--- src/rtl/exec_pkg.sv ---
// Shared definitions for the execute stage: opcodes, FSM states, default sizes.
package exec_pkg;

    localparam int WIDTH_DEF  = 32;
    localparam int ADDR_W_DEF = 5;
    localparam int CNT_W_DEF  = 6;

    localparam logic [2:0] OP_ADD  = 3'd0;
    localparam logic [2:0] OP_SUB  = 3'd1;
    localparam logic [2:0] OP_AND  = 3'd2;
    localparam logic [2:0] OP_OR   = 3'd3;
    localparam logic [2:0] OP_NOR  = 3'd4;
    localparam logic [2:0] OP_SLT  = 3'd5;
    localparam logic [2:0] OP_MUL  = 3'd6;
    localparam logic [2:0] OP_RSVD = 3'd7;

    typedef enum logic [1:0] {
        S_IDLE = 2'd0,
        S_MUL  = 2'd1,
        S_DONE = 2'd2
    } state_t;

endpackage

--- src/rtl/seq_multiplier.sv ---
// Iterative shift-add multiplier, low WIDTH bits of the product.
// start loads the operands; one iteration per clock while busy. done is
// high during the cycle of the final iteration, and product carries the
// accumulator value that this final iteration produces, so the caller can
// capture the finished result on the same edge.
module seq_multiplier #(
    parameter int WIDTH = 32,
    parameter int CNT_W = 6
) (
    input  logic             clk,
    input  logic             rst_n,
    input  logic             start,
    input  logic [WIDTH-1:0] a,
    input  logic [WIDTH-1:0] b,
    output logic             busy,
    output logic             done,
    output logic [WIDTH-1:0] product
);

    logic [WIDTH-1:0] acc_reg;
    logic [WIDTH-1:0] mcand_reg;
    logic [WIDTH-1:0] mplier_reg;
    logic [CNT_W-1:0] cnt_reg;
    logic             busy_reg;
    logic [WIDTH-1:0] acc_next;

    // Conditional add of the shifted multiplicand for the current multiplier bit.
    always_comb begin
        acc_next = acc_reg;
        if (mplier_reg[0]) begin
            acc_next = acc_reg + mcand_reg;
        end
    end

    // Operand load on start, then one shift-add iteration per cycle.
    always_ff @(posedge clk) begin
        if (!rst_n) begin
            acc_reg    <= '0;
            mcand_reg  <= '0;
            mplier_reg <= '0;
            cnt_reg    <= '0;
            busy_reg   <= 1'b0;
        end else if (start) begin
            acc_reg    <= '0;
            mcand_reg  <= a;
            mplier_reg <= b;
            cnt_reg    <= '0;
            busy_reg   <= 1'b1;
        end else if (busy_reg) begin
            acc_reg    <= acc_next;
            mcand_reg  <= mcand_reg << 1;
            mplier_reg <= mplier_reg >> 1;
            cnt_reg    <= cnt_reg + 1'b1;
            if (cnt_reg == CNT_W'(WIDTH - 1)) begin
                busy_reg <= 1'b0;
            end
        end
    end

    assign busy    = busy_reg;
    assign done    = busy_reg && (cnt_reg == CNT_W'(WIDTH - 1));
    assign product = acc_next;

endmodule

--- src/rtl/exec_unit.sv ---
// Execute stage feeding the register bank write port: single-cycle ALU ops
// plus an iterative multiply, with a valid/ready input handshake.
module exec_unit
    import exec_pkg::*;
#(
    parameter int WIDTH  = WIDTH_DEF,
    parameter int ADDR_W = ADDR_W_DEF,
    parameter int CNT_W  = CNT_W_DEF
) (
    input  logic              clk,
    input  logic              rst_n,
    input  logic              in_valid,
    output logic              in_ready,
    input  logic [2:0]        op,
    input  logic [WIDTH-1:0]  OperandA,
    input  logic [WIDTH-1:0]  OperandB,
    input  logic [ADDR_W-1:0] DestReg,
    output logic [ADDR_W-1:0] WriteReg,
    output logic [WIDTH-1:0]  writeData,
    output logic              regWrite,
    output logic              Zero,
    output logic              done,
    output logic              illegal
);

    state_t            state_reg;
    state_t            state_next;
    logic [ADDR_W-1:0] dest_reg;

    logic              accept;
    logic [WIDTH-1:0]  alu_result;
    logic              mul_start;
    logic              mul_busy;
    logic              mul_done;
    logic [WIDTH-1:0]  mul_product;

    logic              load;
    logic [WIDTH-1:0]  load_value;
    logic [ADDR_W-1:0] load_dest;
    logic              load_illegal;

    assign in_ready = (state_reg == S_IDLE);
    assign accept   = in_valid && in_ready;

    seq_multiplier #(
        .WIDTH (WIDTH),
        .CNT_W (CNT_W)
    ) u_mul (
        .clk     (clk),
        .rst_n   (rst_n),
        .start   (mul_start),
        .a       (OperandA),
        .b       (OperandB),
        .busy    (mul_busy),
        .done    (mul_done),
        .product (mul_product)
    );

    // Single-cycle ALU; MUL and the reserved opcode produce 0 here.
    always_comb begin
        alu_result = '0;
        case (op)
            OP_ADD:  alu_result = OperandA + OperandB;
            OP_SUB:  alu_result = OperandA - OperandB;
            OP_AND:  alu_result = OperandA & OperandB;
            OP_OR:   alu_result = OperandA | OperandB;
            OP_NOR:  alu_result = ~(OperandA | OperandB);
            OP_SLT:  alu_result = {{(WIDTH-1){1'b0}}, ($signed(OperandA) < $signed(OperandB))};
            default: alu_result = '0;
        endcase
    end

    // FSM state register.
    always_ff @(posedge clk) begin
        if (!rst_n) begin
            state_reg <= S_IDLE;
        end else begin
            state_reg <= state_next;
        end
    end

    // Next state plus the result-capture controls for entering DONE.
    always_comb begin
        state_next   = state_reg;
        mul_start    = 1'b0;
        load         = 1'b0;
        load_value   = alu_result;
        load_dest    = DestReg;
        load_illegal = 1'b0;
        case (state_reg)
            S_IDLE: begin
                if (accept) begin
                    if (op == OP_MUL) begin
                        state_next = S_MUL;
                        mul_start  = 1'b1;
                    end else begin
                        state_next   = S_DONE;
                        load         = 1'b1;
                        load_illegal = (op == OP_RSVD);
                    end
                end
            end
            S_MUL: begin
                load_dest  = dest_reg;
                load_value = mul_product;
                if (mul_done) begin
                    state_next = S_DONE;
                    load       = 1'b1;
                end else if (!mul_busy) begin
                    // Multiplier not running: nothing to wait for, recover.
                    state_next = S_IDLE;
                end
            end
            S_DONE: begin
                state_next = S_IDLE;
            end
            default: begin
                state_next = S_IDLE;
            end
        endcase
    end

    // Destination capture at accept, held for the duration of a multiply.
    always_ff @(posedge clk) begin
        if (!rst_n) begin
            dest_reg <= '0;
        end else if (accept) begin
            dest_reg <= DestReg;
        end
    end

    // Write-back registers: loaded on entry to DONE, strobes last one cycle.
    always_ff @(posedge clk) begin
        if (!rst_n) begin
            WriteReg  <= '0;
            writeData <= '0;
            regWrite  <= 1'b0;
            Zero      <= 1'b0;
            done      <= 1'b0;
            illegal   <= 1'b0;
        end else begin
            regWrite <= 1'b0;
            done     <= 1'b0;
            illegal  <= 1'b0;
            if (load) begin
                WriteReg  <= load_dest;
                writeData <= load_value;
                Zero      <= (load_value == '0);
                done      <= 1'b1;
                illegal   <= load_illegal;
                regWrite  <= !load_illegal && (load_dest != '0);
            end
        end
    end

endmodule
--- config.mk ---
export PLATFORM = ihp-sg13g2
export DESIGN_NAME = exec_unit
export DESIGN_NICKNAME = d
export VERILOG_FILES = /design/src/rtl/exec_pkg.sv /design/src/rtl/seq_multiplier.sv /design/src/rtl/exec_unit.sv
export SDC_FILE = /design/constraint.sdc
export NUM_CORES = 1
export LEC_CHECK = 0
export CORE_ASPECT_RATIO = 0.7
export CORE_UTILIZATION = 30
export CTS_CLUSTER_DIAMETER = 60
export DETAILED_ROUTE_END_ITERATION = 12
export DONT_BUFFER_PORTS = 1
export PLACE_DENSITY = 0.4
export SLEW_MARGIN = 10
export SYNTH_ARGS = -nofsm -noshare
export SYNTH_HDL_FRONTEND = slang
export SYNTH_SLANG_ARGS = --single-unit
export TNS_END_PERCENT = 100
--- constraint.sdc ---
create_clock -name clk -period 4.2 [get_ports clk]
set_input_delay 0.21 -clock clk [delete_from_list [all_inputs] [get_ports clk]]
set_output_delay 0.21 -clock clk [all_outputs]
set_load 0.005 [all_outputs]
After elaboration in Yosys (flattened, before gate mapping)
Index checks and enable logic that the tools add are counted.
{"block": "totals", "elab_cells": 72, "register_bits": 151}
{"block": "classes", "eq_ne": 11, "addsub": 4, "mux": 27, "n_bitwise": 4, "order_cmp": 1, "n_reduce_logical": 12}
{"cell": "$mux W32", "count": 6}
{"cell": "$pmux W32 S6", "count": 1}
{"cell": "$add A32 B32 Y32", "count": 2}
{"cell": "$and A32 B32 Y32", "count": 1}
{"cell": "$logic_not A32 Y1", "count": 1}
{"cell": "$lt A32 B32 Y1", "count": 1}
{"cell": "$not A32 Y32", "count": 1}
{"cell": "$or A32 B32 Y32", "count": 1}
{"cell": "$sub A32 B32 Y32", "count": 1}
{"cell": "$mux W1", "count": 13}
{"cell": "$eq A3 B3 Y1 const B", "count": 4}
{"cell": "$mux W2", "count": 4}
{"cell": "$add A6 B1 Y6 const B", "count": 1}
{"cell": "$eq A3 B2 Y1 const B", "count": 2}
{"cell": "$eq A6 B5 Y1 const B", "count": 1}
{"cell": "$mux W5", "count": 1}
{"cell": "$reduce_bool A5 Y1", "count": 1}
{"cell": "$pmux W2 S2", "count": 1}
{"cell": "$reduce_and A2 Y1", "count": 2}
{"cell": "$eq A3 B1 Y1 const B", "count": 1}
{"cell": "$logic_and A1 B1 Y1", "count": 3}
{"cell": "$logic_not A3 Y1", "count": 1}
{"cell": "$ne A3 B3 Y1 const B", "count": 1}
{"cell": "$eq A2 B1 Y1 const B", "count": 1}
{"cell": "7 further kinds", "count": 7}

Longest topological paths before layout
Gate-level depths: netlist of run 1.
{"block": "logic_depth", "ltp_word": 6, "ltp_mapped": 25, "ltp_nobuf": 17}

Cells and area by module
A second synthesis of run 1 with hierarchy kept.
{"block": "hier_totals", "hier_cells": 2209, "hier_area_um2": 26817.2}
{"mod": "exec_unit", "instances": 1, "area_each_um2": 13891.6, "cells_each": 1253}
{"mod": "seq_multiplier", "instances": 1, "area_each_um2": 12925.6, "cells_each": 956}

Worst setup path before layout of run 1
No wires, ideal clock.
{"block": "synth_timing", "kind": "reg-to-reg", "from": "register u_mul.mcand_reg[0]", "to": "register Zero", "slack_ns": 1.317, "t_arrival_ns": 2.764, "period_less_slack_ns": 2.883, "stages_incl_launch_ff": 25, "cell_sequence": "dfrbpq_1 -> buf_4 -> a22oi_1 -> o21ai_1 -> nand4_1 -> buf_4 -> a21oi_2 -> or3_1 -> and4_1 -> buf_2 -> o21ai_1 -> buf_2 -> a221oi_1 -> buf_4 -> or4_1 -> and4_1 -> buf_4 -> a221oi_1 -> or3_1 -> buf_2 -> a21oi_1 -> mux2_1 -> mux2_1 -> nand3_1 -> a21o_1"}
{"block": "synth_via", "elab_chain_cells": 4}
{"item": "start: declaration", "line": "seq_multiplier.sv:21", "text": "logic [WIDTH-1:0] mcand_reg;"}
{"item": "start signal: assignment", "line": "seq_multiplier.sv:51", "text": "mcand_reg <= mcand_reg << 1;"}
{"item": "$add A32 B32 Y32", "line": "seq_multiplier.sv:31", "text": "acc_next = acc_reg + mcand_reg;"}
{"item": "$mux W32", "line": "seq_multiplier.sv:30", "text": "if (mplier_reg[0]) begin"}
{"item": "$mux W32", "line": "exec_unit.sv:90", "text": "case (state_reg)"}
{"item": "$logic_not A32 Y1", "line": "exec_unit.sv:148", "text": "Zero <= (load_value == '0);"}
{"item": "end signal: assignment", "line": "exec_unit.sv:148"}
{"item": "end: declaration", "line": "exec_unit.sv:21", "text": "output logic Zero,"}
Every way passes these cells.
A chain may end at the register's enable or synchronous reset.

Worst setup path in the final report of run 1
{"block": "layout_timing", "from": "register u_mul.mcand_reg[9]", "to": "register Zero"}
The elaborated chain is that of the path after synthesis.

==> results of run 1 <==
## placed cells by master (no fill, tap or decap)
cell type      instances
antennanp              9
nor2b_1               22
nor2_2                 1
tiehi                151
xor2_1                34
buf_1                126
nand2b_2               1
inv_1                 91
nand2_2                1
nand2_1              264
xnor2_1               75
nor3_1               110
and2_1                59
dfrbpq_1             151
nor4_1                38
o21ai_1              158
nand3b_1              15
a21o_1                41
a221oi_1              68
or4_1                 10
a21oi_2                3
or3_1                 20
nand3_1               83
and4_1                11
nor4_2                 5
dlygate4sd3_1         50
and3_2                 2
nand4_1               44
and3_1                21
nor2_1               371
nand2b_1              51
inv_2                  2
nor3_2                 2
a21oi_1              197
buf_16                49
mux2_1                59
a22oi_1               42
or2_1                 42
## worst max-delay path by stage
stage	from	endpoint	slack, ns
after floorplan	u_mul.mcand_reg[0]$_SDFFE_PN0P_	Zero$_SDFFE_PN0P_	1.32
after global placement	OperandA[4]	Zero$_SDFFE_PN0P_	0.14
after detailed placement	OperandA[4]	Zero$_SDFFE_PN0P_	0.20
after CTS	u_mul.mcand_reg[9]$_SDFFE_PN0P_	Zero$_SDFFE_PN0P_	0.55
after global routing	u_mul.mcand_reg[9]$_SDFFE_PN0P_	Zero$_SDFFE_PN0P_	0.21
final	u_mul.mcand_reg[9]$_SDFFE_PN0P_	Zero$_SDFFE_PN0P_	0.53
## power by group
part / internal, mW / switching [mW]
registers: 2.01 / 0.0267
logic: 0.223 / 0.383
clock network: 1.70 / 0.677
total: 3.93 / 1.09
## metal layers
| layer | wire [um] | global-route usage [%] | up-vias |
|---|---|---|---|
| Metal1 | - | - | 8213 |
| Metal2 | 41900 | 21.3 | 7816 |
| Metal3 | 42300 | 16.9 | 347 |
| Metal4 | 2260 | 0.0498 | 7 |
| Metal5 | 85 | 0 | - |
## cell families (layout without fill, tap and decap cells)
kind of cell           Yosys count  after routing  synth area share [%]
XOR/XNOR                       109            109                  5.57
other                            1            160                0.0255
flip-flops                     151            151                  26.0
multiplexers                    59             59                  3.77
AND/OR/NAND/NOR               1173           1173                  35.4
buffers and inverters          393            318                  10.9
AO/OA/AOI/OAI                  509            509                  18.4
## metrics by stage
| stage | hold slack (ns) | setup slack (ns) |
|---|---|---|
| after global routing | 0.000462 | 0.208 |
| after detailed placement | 0.306 | 0.196 |
| final | 0.0339 | 0.528 |
| after CTS | 0.000179 | 0.553 |
| after global placement | 0.303 | 0.144 |
| after floorplan | 0.275 | 1.32 |
## layout make-up
class | count | area (um2)
diodes | 9 | 49.0
clock buffers | 49 | 2220
clock inverters | 9 | 49.0
fillers | 6388 | 62100
inverters | 84 | 461
multi-input cells | 1850 | 17900
flip-flops and latches | 151 | 7400
tie cells | 151 | 1100
repair buffers | 176 | 1730
==> results.md, run 1 <==
* Worst hold start: OperandA[15]
* Routed WL at between 80000 and 90000 um
* Root buf cell: buf_16
* Setup violation total in the final timing report at 0
* NumNets Final at approximately 2.5k
* Static leakage at around 4000 nW
* Crit path max-delay family: simple AND/OR/NAND/NOR gates
* Total negative slack at 0 ns
* Number of port buffers at 0
* Synth Instances at between 2k and 2.5k
* Synth-to-Final Area Change at 8.83%
* Setup CP Type: flip-flop to flip-flop
* FF-to-FF setup slack at between 0.5 and 0.6 ns
* DR vias/cell at 6.61
* Achievable Freq at 272 MHz
* Hold Buf Count CTS at 50
* Main synth FF type: dfrbpq_1
* Sequential area share after synthesis at between 20% and 30%
* Placed Cells at 2362
* Max-fanout violation count at 1
* GR Util All Layers at a little under a tenth
* Mapped Area at about 28000 um2
* Die Area at ~120000 um2
* Routability Congestion at 0.500
* Measured slew at the worst slew-check pin at 0.623 ns
* Slowest CP cell: a221oi_1
* Tightest Hold Check Type: primary input to flip-flop
* HPWL Detailed at between 60000 and 70000 um
* Chip height at between 200 and 300 um
* Crit end category: flip-flop
* Pwr Total at 5.02 mW
* Core area at about 93000 um2
* Worst VDD drop at roughly 4.1 mV
* Share of cells above drive strength 1 at under 10%
* Post-Layout Cell Count at around 2.5k
* Leading post-synthesis cells by cell area: dfrbpq_1, nor2_1, nand2_1
* Routed Antenna Nets at 0
* IO Pins at around 120
* RSZ-0062 raised after global routing: false
* Max-slew headroom at between 70% and 80%
* CP required at approximately 4.4 ns
* Final worst-path cycle share at around 87%
* Drc violations at 0
* Max-cap viol count at 0
* CP Cell Sequence: buf_1 -> xnor2_1 -> nor4_2 -> nor3_1 -> a21oi_1 -> nand4_1 -> nand4_1 -> o21ai_1 -> a221oi_1 -> or4_1 -> and4_1 -> a21oi_1 -> inv_1 -> a21oi_1 -> nor4_1 -> nor4_2 -> nor2b_1 -> a21o_1
* FF-to-FF End: Zero$_SDFFE_PN0P_
* Initial antenna violation count at 0
* CP dominant cell by count: a21oi_1
* Top-area cell type share of the netlist area at 26.0%
* Largest net degree at the start of global routing at 57
* Most common library cells after synthesis: nor2_1, nand2_1, buf_1
* Dominant cell type by area after synthesis: dfrbpq_1
* Cts repair resizes at 0
* Bufs on Longest Clock Path at 3
* Hold Violations, Final at 0
* Avg Cell Area, Syn at between 10 and 15 um2
* Initial Utilization at a little under a third
* First-pass GRT wire length at 127000 um
* CTS Sinks at ~150
* Design area at ~31000 um2
* Crit path arrival time at roughly 3.9 ns
* Slowest stage delay, CP at around 0.48 ns
* Die X at 403 um
* Yosys cell types at 38
* Total congestion overflow at 0
* CTS H-tree depth at 5
* Core Util, Final at about a third
* Synth Register Bits at about 150
* Hold endpoint: u_mul.mcand_reg[15]$_SDFFE_PN0P_
* R2r worst-path depth at 18
* CTS buffer count at ~50
* Failing checks: fanout limit
* Crit path buf inv count at 2
* Row cnt at between 60 and 70
* Most common cell in the synthesized netlist: nor2_1
* Startpoint Class: flip-flop
* Post-Route Skew at between 0.01 and 0.015 ns
* DR iter-0 viols at around 1.1k
* Crit Path Max Fanout at 8
* Synthesis Warnings at 1
* Clock-pin slew on the worst setup and hold paths at roughly 0.020 ns
* CTS tree: built
* Power density over the cells at approximately 160 nW/um2
* Area after DPL at 27800 um2
* Fin. max-slew vios at 0
* R2r startpoint: u_mul.mcand_reg[9]$_SDFFE_PN0P_
* Worst hold path depth at 2
* Worst path depth at 18
* Vias at roughly 16k
* Post-CTS setup buffer count at 0
* Pre-antenna DRT Iters at 4
* Post-DR wirelength/cell at approximately 35 um
* Min Tclk post-route at around 3.7 ns
* Clock latency on the worst-skew pair at a little over 0.3 ns
* Outcome: finished with violations
* Number of global-route vias before repair at around 16k
* Tap Count at 0
Note: power is estimated with default switching activity, not from simulation.
==> run 2: changes to the inputs <==
--- a/config.mk
+++ b/config.mk
@@ -10,7 +10,7 @@
 export CTS_CLUSTER_DIAMETER = 60
 export DETAILED_ROUTE_END_ITERATION = 12
 export DONT_BUFFER_PORTS = 1
-export PLACE_DENSITY = 0.4
+export PLACE_DENSITY = 0.42
 export SLEW_MARGIN = 10
 export SYNTH_ARGS = -nofsm -noshare
 export SYNTH_HDL_FRONTEND = slang
==> constraint.sdc (replaced) <==
create_clock -name clk -period 3.2 [get_ports clk]
set_input_delay 0.16 -clock clk [delete_from_list [all_inputs] [get_ports clk]]
set_output_delay 0.16 -clock clk [all_outputs]
set_load 0.005 [all_outputs]
==> run 2 against run 1 <==
  * The run still ends with fanout limit unresolved
  * Power grew 32%
  * Largest cell class unchanged
  * Largest power group unchanged
  * Critical path type unchanged
  * Clock skew grew 0.0067 ns
  * Global-route usage grew 0.15 points
  * Critical endpoint is now writeData[30]$_SDFFE_PN0P_
==> results.md, run 2 (synthesized netlist as in run 1, its figures left out) <==
* Outcome: finished with violations
* Failing checks: fanout limit
* Post-DR wirelength/cell at approximately 33 um
* Power density over the cells at 204 nW/um2
* Top routing layer in use: Metal5
* Placed Cells at about 2.5k
* Final worst-path cycle share at a little over nine tenths
* Commonest non-fill, non-tap cell in the layout: nor2_1
* Die X at a little over 400 um
* Routability Congestion at around 0.5
* Fin. max-slew vios at 0
* Chip height at about 290 um
* Vias at 17.2k
* Tightest Hold Check Type: primary input to flip-flop
* Worst Setup SP: u_mul.acc_reg[17]$_SDFFE_PP0P_
* Clock-pin slew on the worst setup and hold paths at 0.03 ns
* Largest net degree at the start of global routing at between 50 and 60
* Worst hold start: OperandB[16]
* CTS tree: built
* Static leakage at ~3900 nW
* RSZ-0062 raised after global routing: true
* Slowest CP cell: dfrbpq_1
* Crit end category: flip-flop
* CTS buffer count at 49
* Max-cap viol count at 0
* WL Metal3 at roughly 42000 um
* R2r startpoint: u_mul.acc_reg[17]$_SDFFE_PP0P_
* Post-Layout Cell Count at around 2.6k
* Crit path arrival time at 3.21 ns
* Setup violation total in the final timing report at 0
* Commonest non-fill, non-tap cells in the layout: nor2_1, nand2_1, buf_1
* Share of cells above drive strength 1 at just over 4%
* Max-slew headroom at about 72%
* Row cnt at 67
* GR Util All Layers at ~9.6%
* DR vias/cell at 6.49
* Setup CP Type: flip-flop to flip-flop
* CP Cell Sequence: nor2_2 -> o21ai_1 -> a221oi_1 -> buf_1 -> o21ai_1 -> a22oi_1 -> nand4_1 -> o21ai_1 -> a221oi_1 -> buf_2 -> or4_1 -> and4_1 -> a221oi_1 -> or3_1 -> buf_1 -> mux2_1 -> xor2_1 -> a22oi_1 -> nand2_1 -> a21oi_1
* Number of port buffers at 0
* Crit path max-delay family: compound AO/OA/AOI/OAI gates
* Drc violations at 0
* Number of global-route vias before repair at 17.0k
* Startpoint Class: flip-flop
* Tap Count at 0
* Post-Route Skew at roughly 0.020 ns
* Fillers at approximately 6.3k
* NumNets Final at about 2.7k
* Initial antenna violation count at 2
* Routed Antenna Nets at 0
* Measured slew at the worst slew-check pin at 0.693 ns
* Die Area at about 120000 um2
* Routed Metal2 length at 42300 um
* DR iter-0 viols at about 1.1k
* CP required at about 3.4 ns
* HPWL Detailed at 69900 um
* Crit Path Max Fanout at 7
* Routed WL at a little under 90000 um
* Bufs on Longest Clock Path at 3
* Pwr Total at ~6.6 mW
* Hold Violations, Final at 0
* Min Tclk post-route at between 3 and 4 ns
* Achievable Freq at between 300 and 400 MHz
* Clock latency on the worst-skew pair at about 0.31 ns
* Crit path buf inv count at 3
* CTS H-tree depth at 5
* Slowest stage delay, CP at around 0.24 ns
* IO Pins at 117
* Core Util, Final at between 30% and 40%
* Total congestion overflow at 0
* Core area at roughly 93000 um2
* First-pass GRT wire length at between 100000 and 150000 um
* Worst VDD drop at 13.2 mV
* Root buf cell: buf_16
* CTS Sinks at 151
* Max-fanout violation count at 1
* WL Metal4 at just under 4000 um
* PnR worst setup slack at approximately 0.16 ns
* DP Worst Slack at -0.196 ns
* Synth-to-Final Area Change at 14.2%
* Initial Utilization at 30.6%
* Pre-antenna DRT Iters at 5
-- run 2: metal layers --
metal / vias to the layer above / track usage, %
Metal1: 8543 / -
Metal2: 8111 / 21.9
Metal3: 515 / 16.8
Metal4: 14 / 0.356
Metal5: - / 0
-- run 2: path summary, 6_finish.rpt --
check / end / slack [ns] / cells after the start
max: writeData[30]$_SDFFE_PN0P_ / 0.16 / 20
min: u_mul.mplier_reg[16]$_SDFFE_PN0P_ / 0.03 / 2
max reg2reg: writeData[30]$_SDFFE_PN0P_ / 0.16 / 20
min reg2reg: u_mul.cnt_reg[5]$_SDFFE_PP0P_ / 0.30 / 2
-- run 2: final cells by class --
cell class	count	area, um2	area share, %
Timing Repair Buffer	331	3130	9.64
Antenna cell	22	120	0.369
Multi-Input combinational cell	1850	18000	55.4
Inverter	84	461	1.42
Clock inverter	9	49.0	0.151
Clock buffer	49	2220	6.84
Tie cell	151	1100	3.37
Sequential cell	151	7400	22.8
-- run 2: worst reg2reg max path, stage delays in order (launching register included) --
cell      delay (ns)
dfrbpq_1        0.24
nor2_2          0.12
o21ai_1         0.10
a221oi_1        0.20
buf_1           0.13
o21ai_1         0.11
a22oi_1         0.13
nand4_1         0.14
o21ai_1         0.10
a221oi_1        0.11
buf_2           0.13
or4_1           0.19
and4_1          0.13
a221oi_1        0.16
or3_1           0.15
buf_1           0.11
mux2_1          0.17
xor2_1          0.13
a22oi_1         0.16
nand2_1         0.13
a21oi_1         0.10
-- run 2: report_power, final --
group / internal, mW / switching [mW]
clock: 2.23 / 0.882
combinational: 0.332 / 0.519
sequential: 2.64 / 0.0322
total: 5.20 / 1.43
-- run 2: what timing repair did --
action / in CTS / in global routing
hold endpoints to repair: 68 / 1
setup endpoints to repair: 1 / 6
hold buffers: 69 / 1
pin swaps: 0 / 18
setup buffers: 1 / 6
resized for setup: 1 / 16
-- run 2: stage by stage --
step | setup TNS (ns) | hold slack [ns] | area, um2
after floorplan | 0 | 0.269 | 29500
after global placement | -0.140 | 0.257 | 28800
after detailed placement | -0.446 | 0.258 | 28800
after CTS | 0 | 0.00415 | 32200
after global routing | -0.166 | 0.0288 | 32400
final | 0 | 0.0311 | 32500
==> run 3: changes to the inputs <==
--- a/config.mk
+++ b/config.mk
@@ -11,6 +11,7 @@
 export DETAILED_ROUTE_END_ITERATION = 12
 export DONT_BUFFER_PORTS = 1
 export PLACE_DENSITY = 0.42
+export RECOVER_POWER = 100
 export SLEW_MARGIN = 10
 export SYNTH_ARGS = -nofsm -noshare
 export SYNTH_HDL_FRONTEND = slang
==> run 3 against run 2 <==
  * The flow still finishes with violations (fanout limit)
  * Combinational power about the same
  * Critical endpoint unchanged
  * Power about the same
  * Sequential power about the same
  * Global-route usage unchanged
  * Via count about the same
  * Largest power group unchanged
  * Sequential share of layout area about the same
==> results.md, run 3 (synthesized netlist as in run 1, its figures left out) <==
* Outcome: finished with violations
* Failing checks: fanout limit
* Worst hold path depth at 2
* WL Metal4 at 3250 um
* Post-DR wirelength/cell at about 33 um
* Routed Antenna Nets at 0
* WL Metal3 at about 42000 um
* Die X at 403 um
* NumNets Final at roughly 2.7k
* CTS buffer count at between 40 and 50
* Die Area at roughly 120000 um2
* Slowest stage delay, CP at 0.24 ns
* Slowest CP cell: dfrbpq_1
* Commonest non-fill, non-tap cell in the layout: nor2_1
* Startpoint Class: flip-flop
* Area after DPL at roughly 29000 um2
* Routability Congestion at about 0.50
* Tightest Hold Check Type: primary input to flip-flop
* Tap Count at 0
* Worst path depth at 20
* CTS H-tree depth at 5
* Initial Utilization at 30.6%
* Post-Route Skew at approximately 0.020 ns
* CTS tree: built
* Clock latency on the worst-skew pair at approximately 0.31 ns
* Worst VDD drop at approximately 13 mV
* HPWL Detailed at 69900 um
* Pwr Total at between 6 and 7 mW
* Achievable Freq at approximately 330 MHz
* Setup CP Type: flip-flop to flip-flop
* Crit path max-delay family: compound AO/OA/AOI/OAI gates
* Setup violation total in the final timing report at 0
* Clock-pin slew on the worst setup and hold paths at around 0.030 ns
* RSZ-0062 raised after global routing: true
* Chip height at slightly below 300 um
* Core area at just over 90000 um2
* Max-cap viol count at 0
* Static leakage at a little under 4000 nW
* Max-fanout violation count at 1
* Initial antenna violation count at 2
* DR vias/cell at about 6.5
* GR Util All Layers at around a tenth
* Core Util, Final at a little over a third
* Total congestion overflow at 0
* Measured slew at the worst slew-check pin at 0.686 ns
* First-pass GRT wire length at between 100000 and 150000 um
* Share of cells above drive strength 1 at a little under 4%
* Crit end category: flip-flop
* Number of port buffers at 0
* Synth-to-Final Area Change at 14.2%
* Crit path arrival time at 3.21 ns
* Fin. max-slew vios at 0
* Crit path buf inv count at 3
* Pre-antenna DRT Iters at 5
* Commonest non-fill, non-tap cells in the layout: nor2_1, nand2_1, buf_1
* IO Pins at about 120
* Final worst-path cycle share at between 90% and 100%
* DR iter-0 viols at about 1.1k
* Max-slew headroom at between 70 and 80%
* Hold Violations, Final at 0
* Power density over the cells at about 200 nW/um2
* CP Cell Sequence: nor2_2 -> o21ai_1 -> a221oi_1 -> buf_1 -> o21ai_1 -> a22oi_1 -> nand4_1 -> o21ai_1 -> a221oi_1 -> buf_2 -> or4_1 -> and4_1 -> a221oi_1 -> or3_1 -> buf_1 -> mux2_1 -> xor2_1 -> a22oi_1 -> nand2_1 -> a21oi_1
* Min Tclk post-route at slightly above 3 ns
* Number of global-route vias before repair at around 17k
* Vias at between 15k and 20k
* Largest net degree at the start of global routing at 57
* Drc violations at 0
* CP required at roughly 3.4 ns
* Routed WL at roughly 90000 um
* R2r worst-path depth at 20
* Crit Path Max Fanout at 7
* Bufs on Longest Clock Path at 3
* Root buf cell: buf_16
* Row cnt at 67
* Routed Metal2 length at approximately 43000 um
* Design area at around 32000 um2
* CTS Sinks at approximately 150
==> run 3: metal layers <==
metal	vias up	global-route usage [%]	part of all wire [%]
Metal1	8544	-	-
Metal2	8133	21.9	49
Metal3	511	16.8	48
Metal4	4	0.356	3.7
Metal5	-	0	0.018
==> run 3: metrics by stage <==
step / setup TNS (ns) / cells / setup WS, ns / hold WS (ns)
2_1_floorplan: 0 / 2545 / 0.317 / 0.269
3_3_place_gp: -0.140 / 2490 / -0.115 / 0.257
3_5_place_dp: -0.446 / 2490 / -0.196 / 0.258
4_1_cts: 0 / 2618 / 0.0494 / 0.00415
5_1_grt: -0.166 / 2625 / -0.0682 / 0.0288
6_report: 0 / 2646 / 0.162 / 0.0313
==> run 3: final timing paths <==
| path | from | end | slack [ns] |
|---|---|---|---|
| setup / recovery | u_mul.acc_reg[17]$_SDFFE_PP0P_ | writeData[30]$_SDFFE_PN0P_ | 0.16 |
| hold reg to reg | u_mul.cnt_reg[5]$_SDFFE_PP0P_ | u_mul.cnt_reg[5]$_SDFFE_PP0P_ | 0.30 |
| setup reg to reg | u_mul.acc_reg[17]$_SDFFE_PP0P_ | writeData[30]$_SDFFE_PN0P_ | 0.16 |
| hold / removal | OperandB[16] | u_mul.mplier_reg[16]$_SDFFE_PN0P_ | 0.03 |
==> run 3: power by group <==
part           switching (mW)  total, mW  internal, mW
Clock                   0.885       3.11          2.23
Combinational           0.519      0.852         0.332
Sequential             0.0322       2.67          2.64
Total                    1.44       6.64          5.20
==> run 3: final cells by class <==
| cell class | instances | area (um2) |
|---|---|---|
| diodes | 21 | 114 |
| clock buffers | 49 | 2220 |
| fillers | 6286 | 60500 |
| clock inverters | 9 | 49.0 |
| inverters | 84 | 461 |
| repair buffers | 331 | 3130 |
| multi-input cells | 1850 | 18000 |
| flip-flops and latches | 151 | 7400 |
| tie cells | 151 | 1100 |
==> run 3: repair_timing <==
| item | in CTS | in global routing |
|---|---|---|
| setup buffers | 1 | 6 |
| gates cloned | 0 | 0 |
| setup endpoints to repair | 1 | 6 |
| pin swaps | 0 | 18 |
| hold buffers | 69 | 1 |
| hold endpoints to repair | 68 | 1 |
| resized for setup | 1 | 16 |
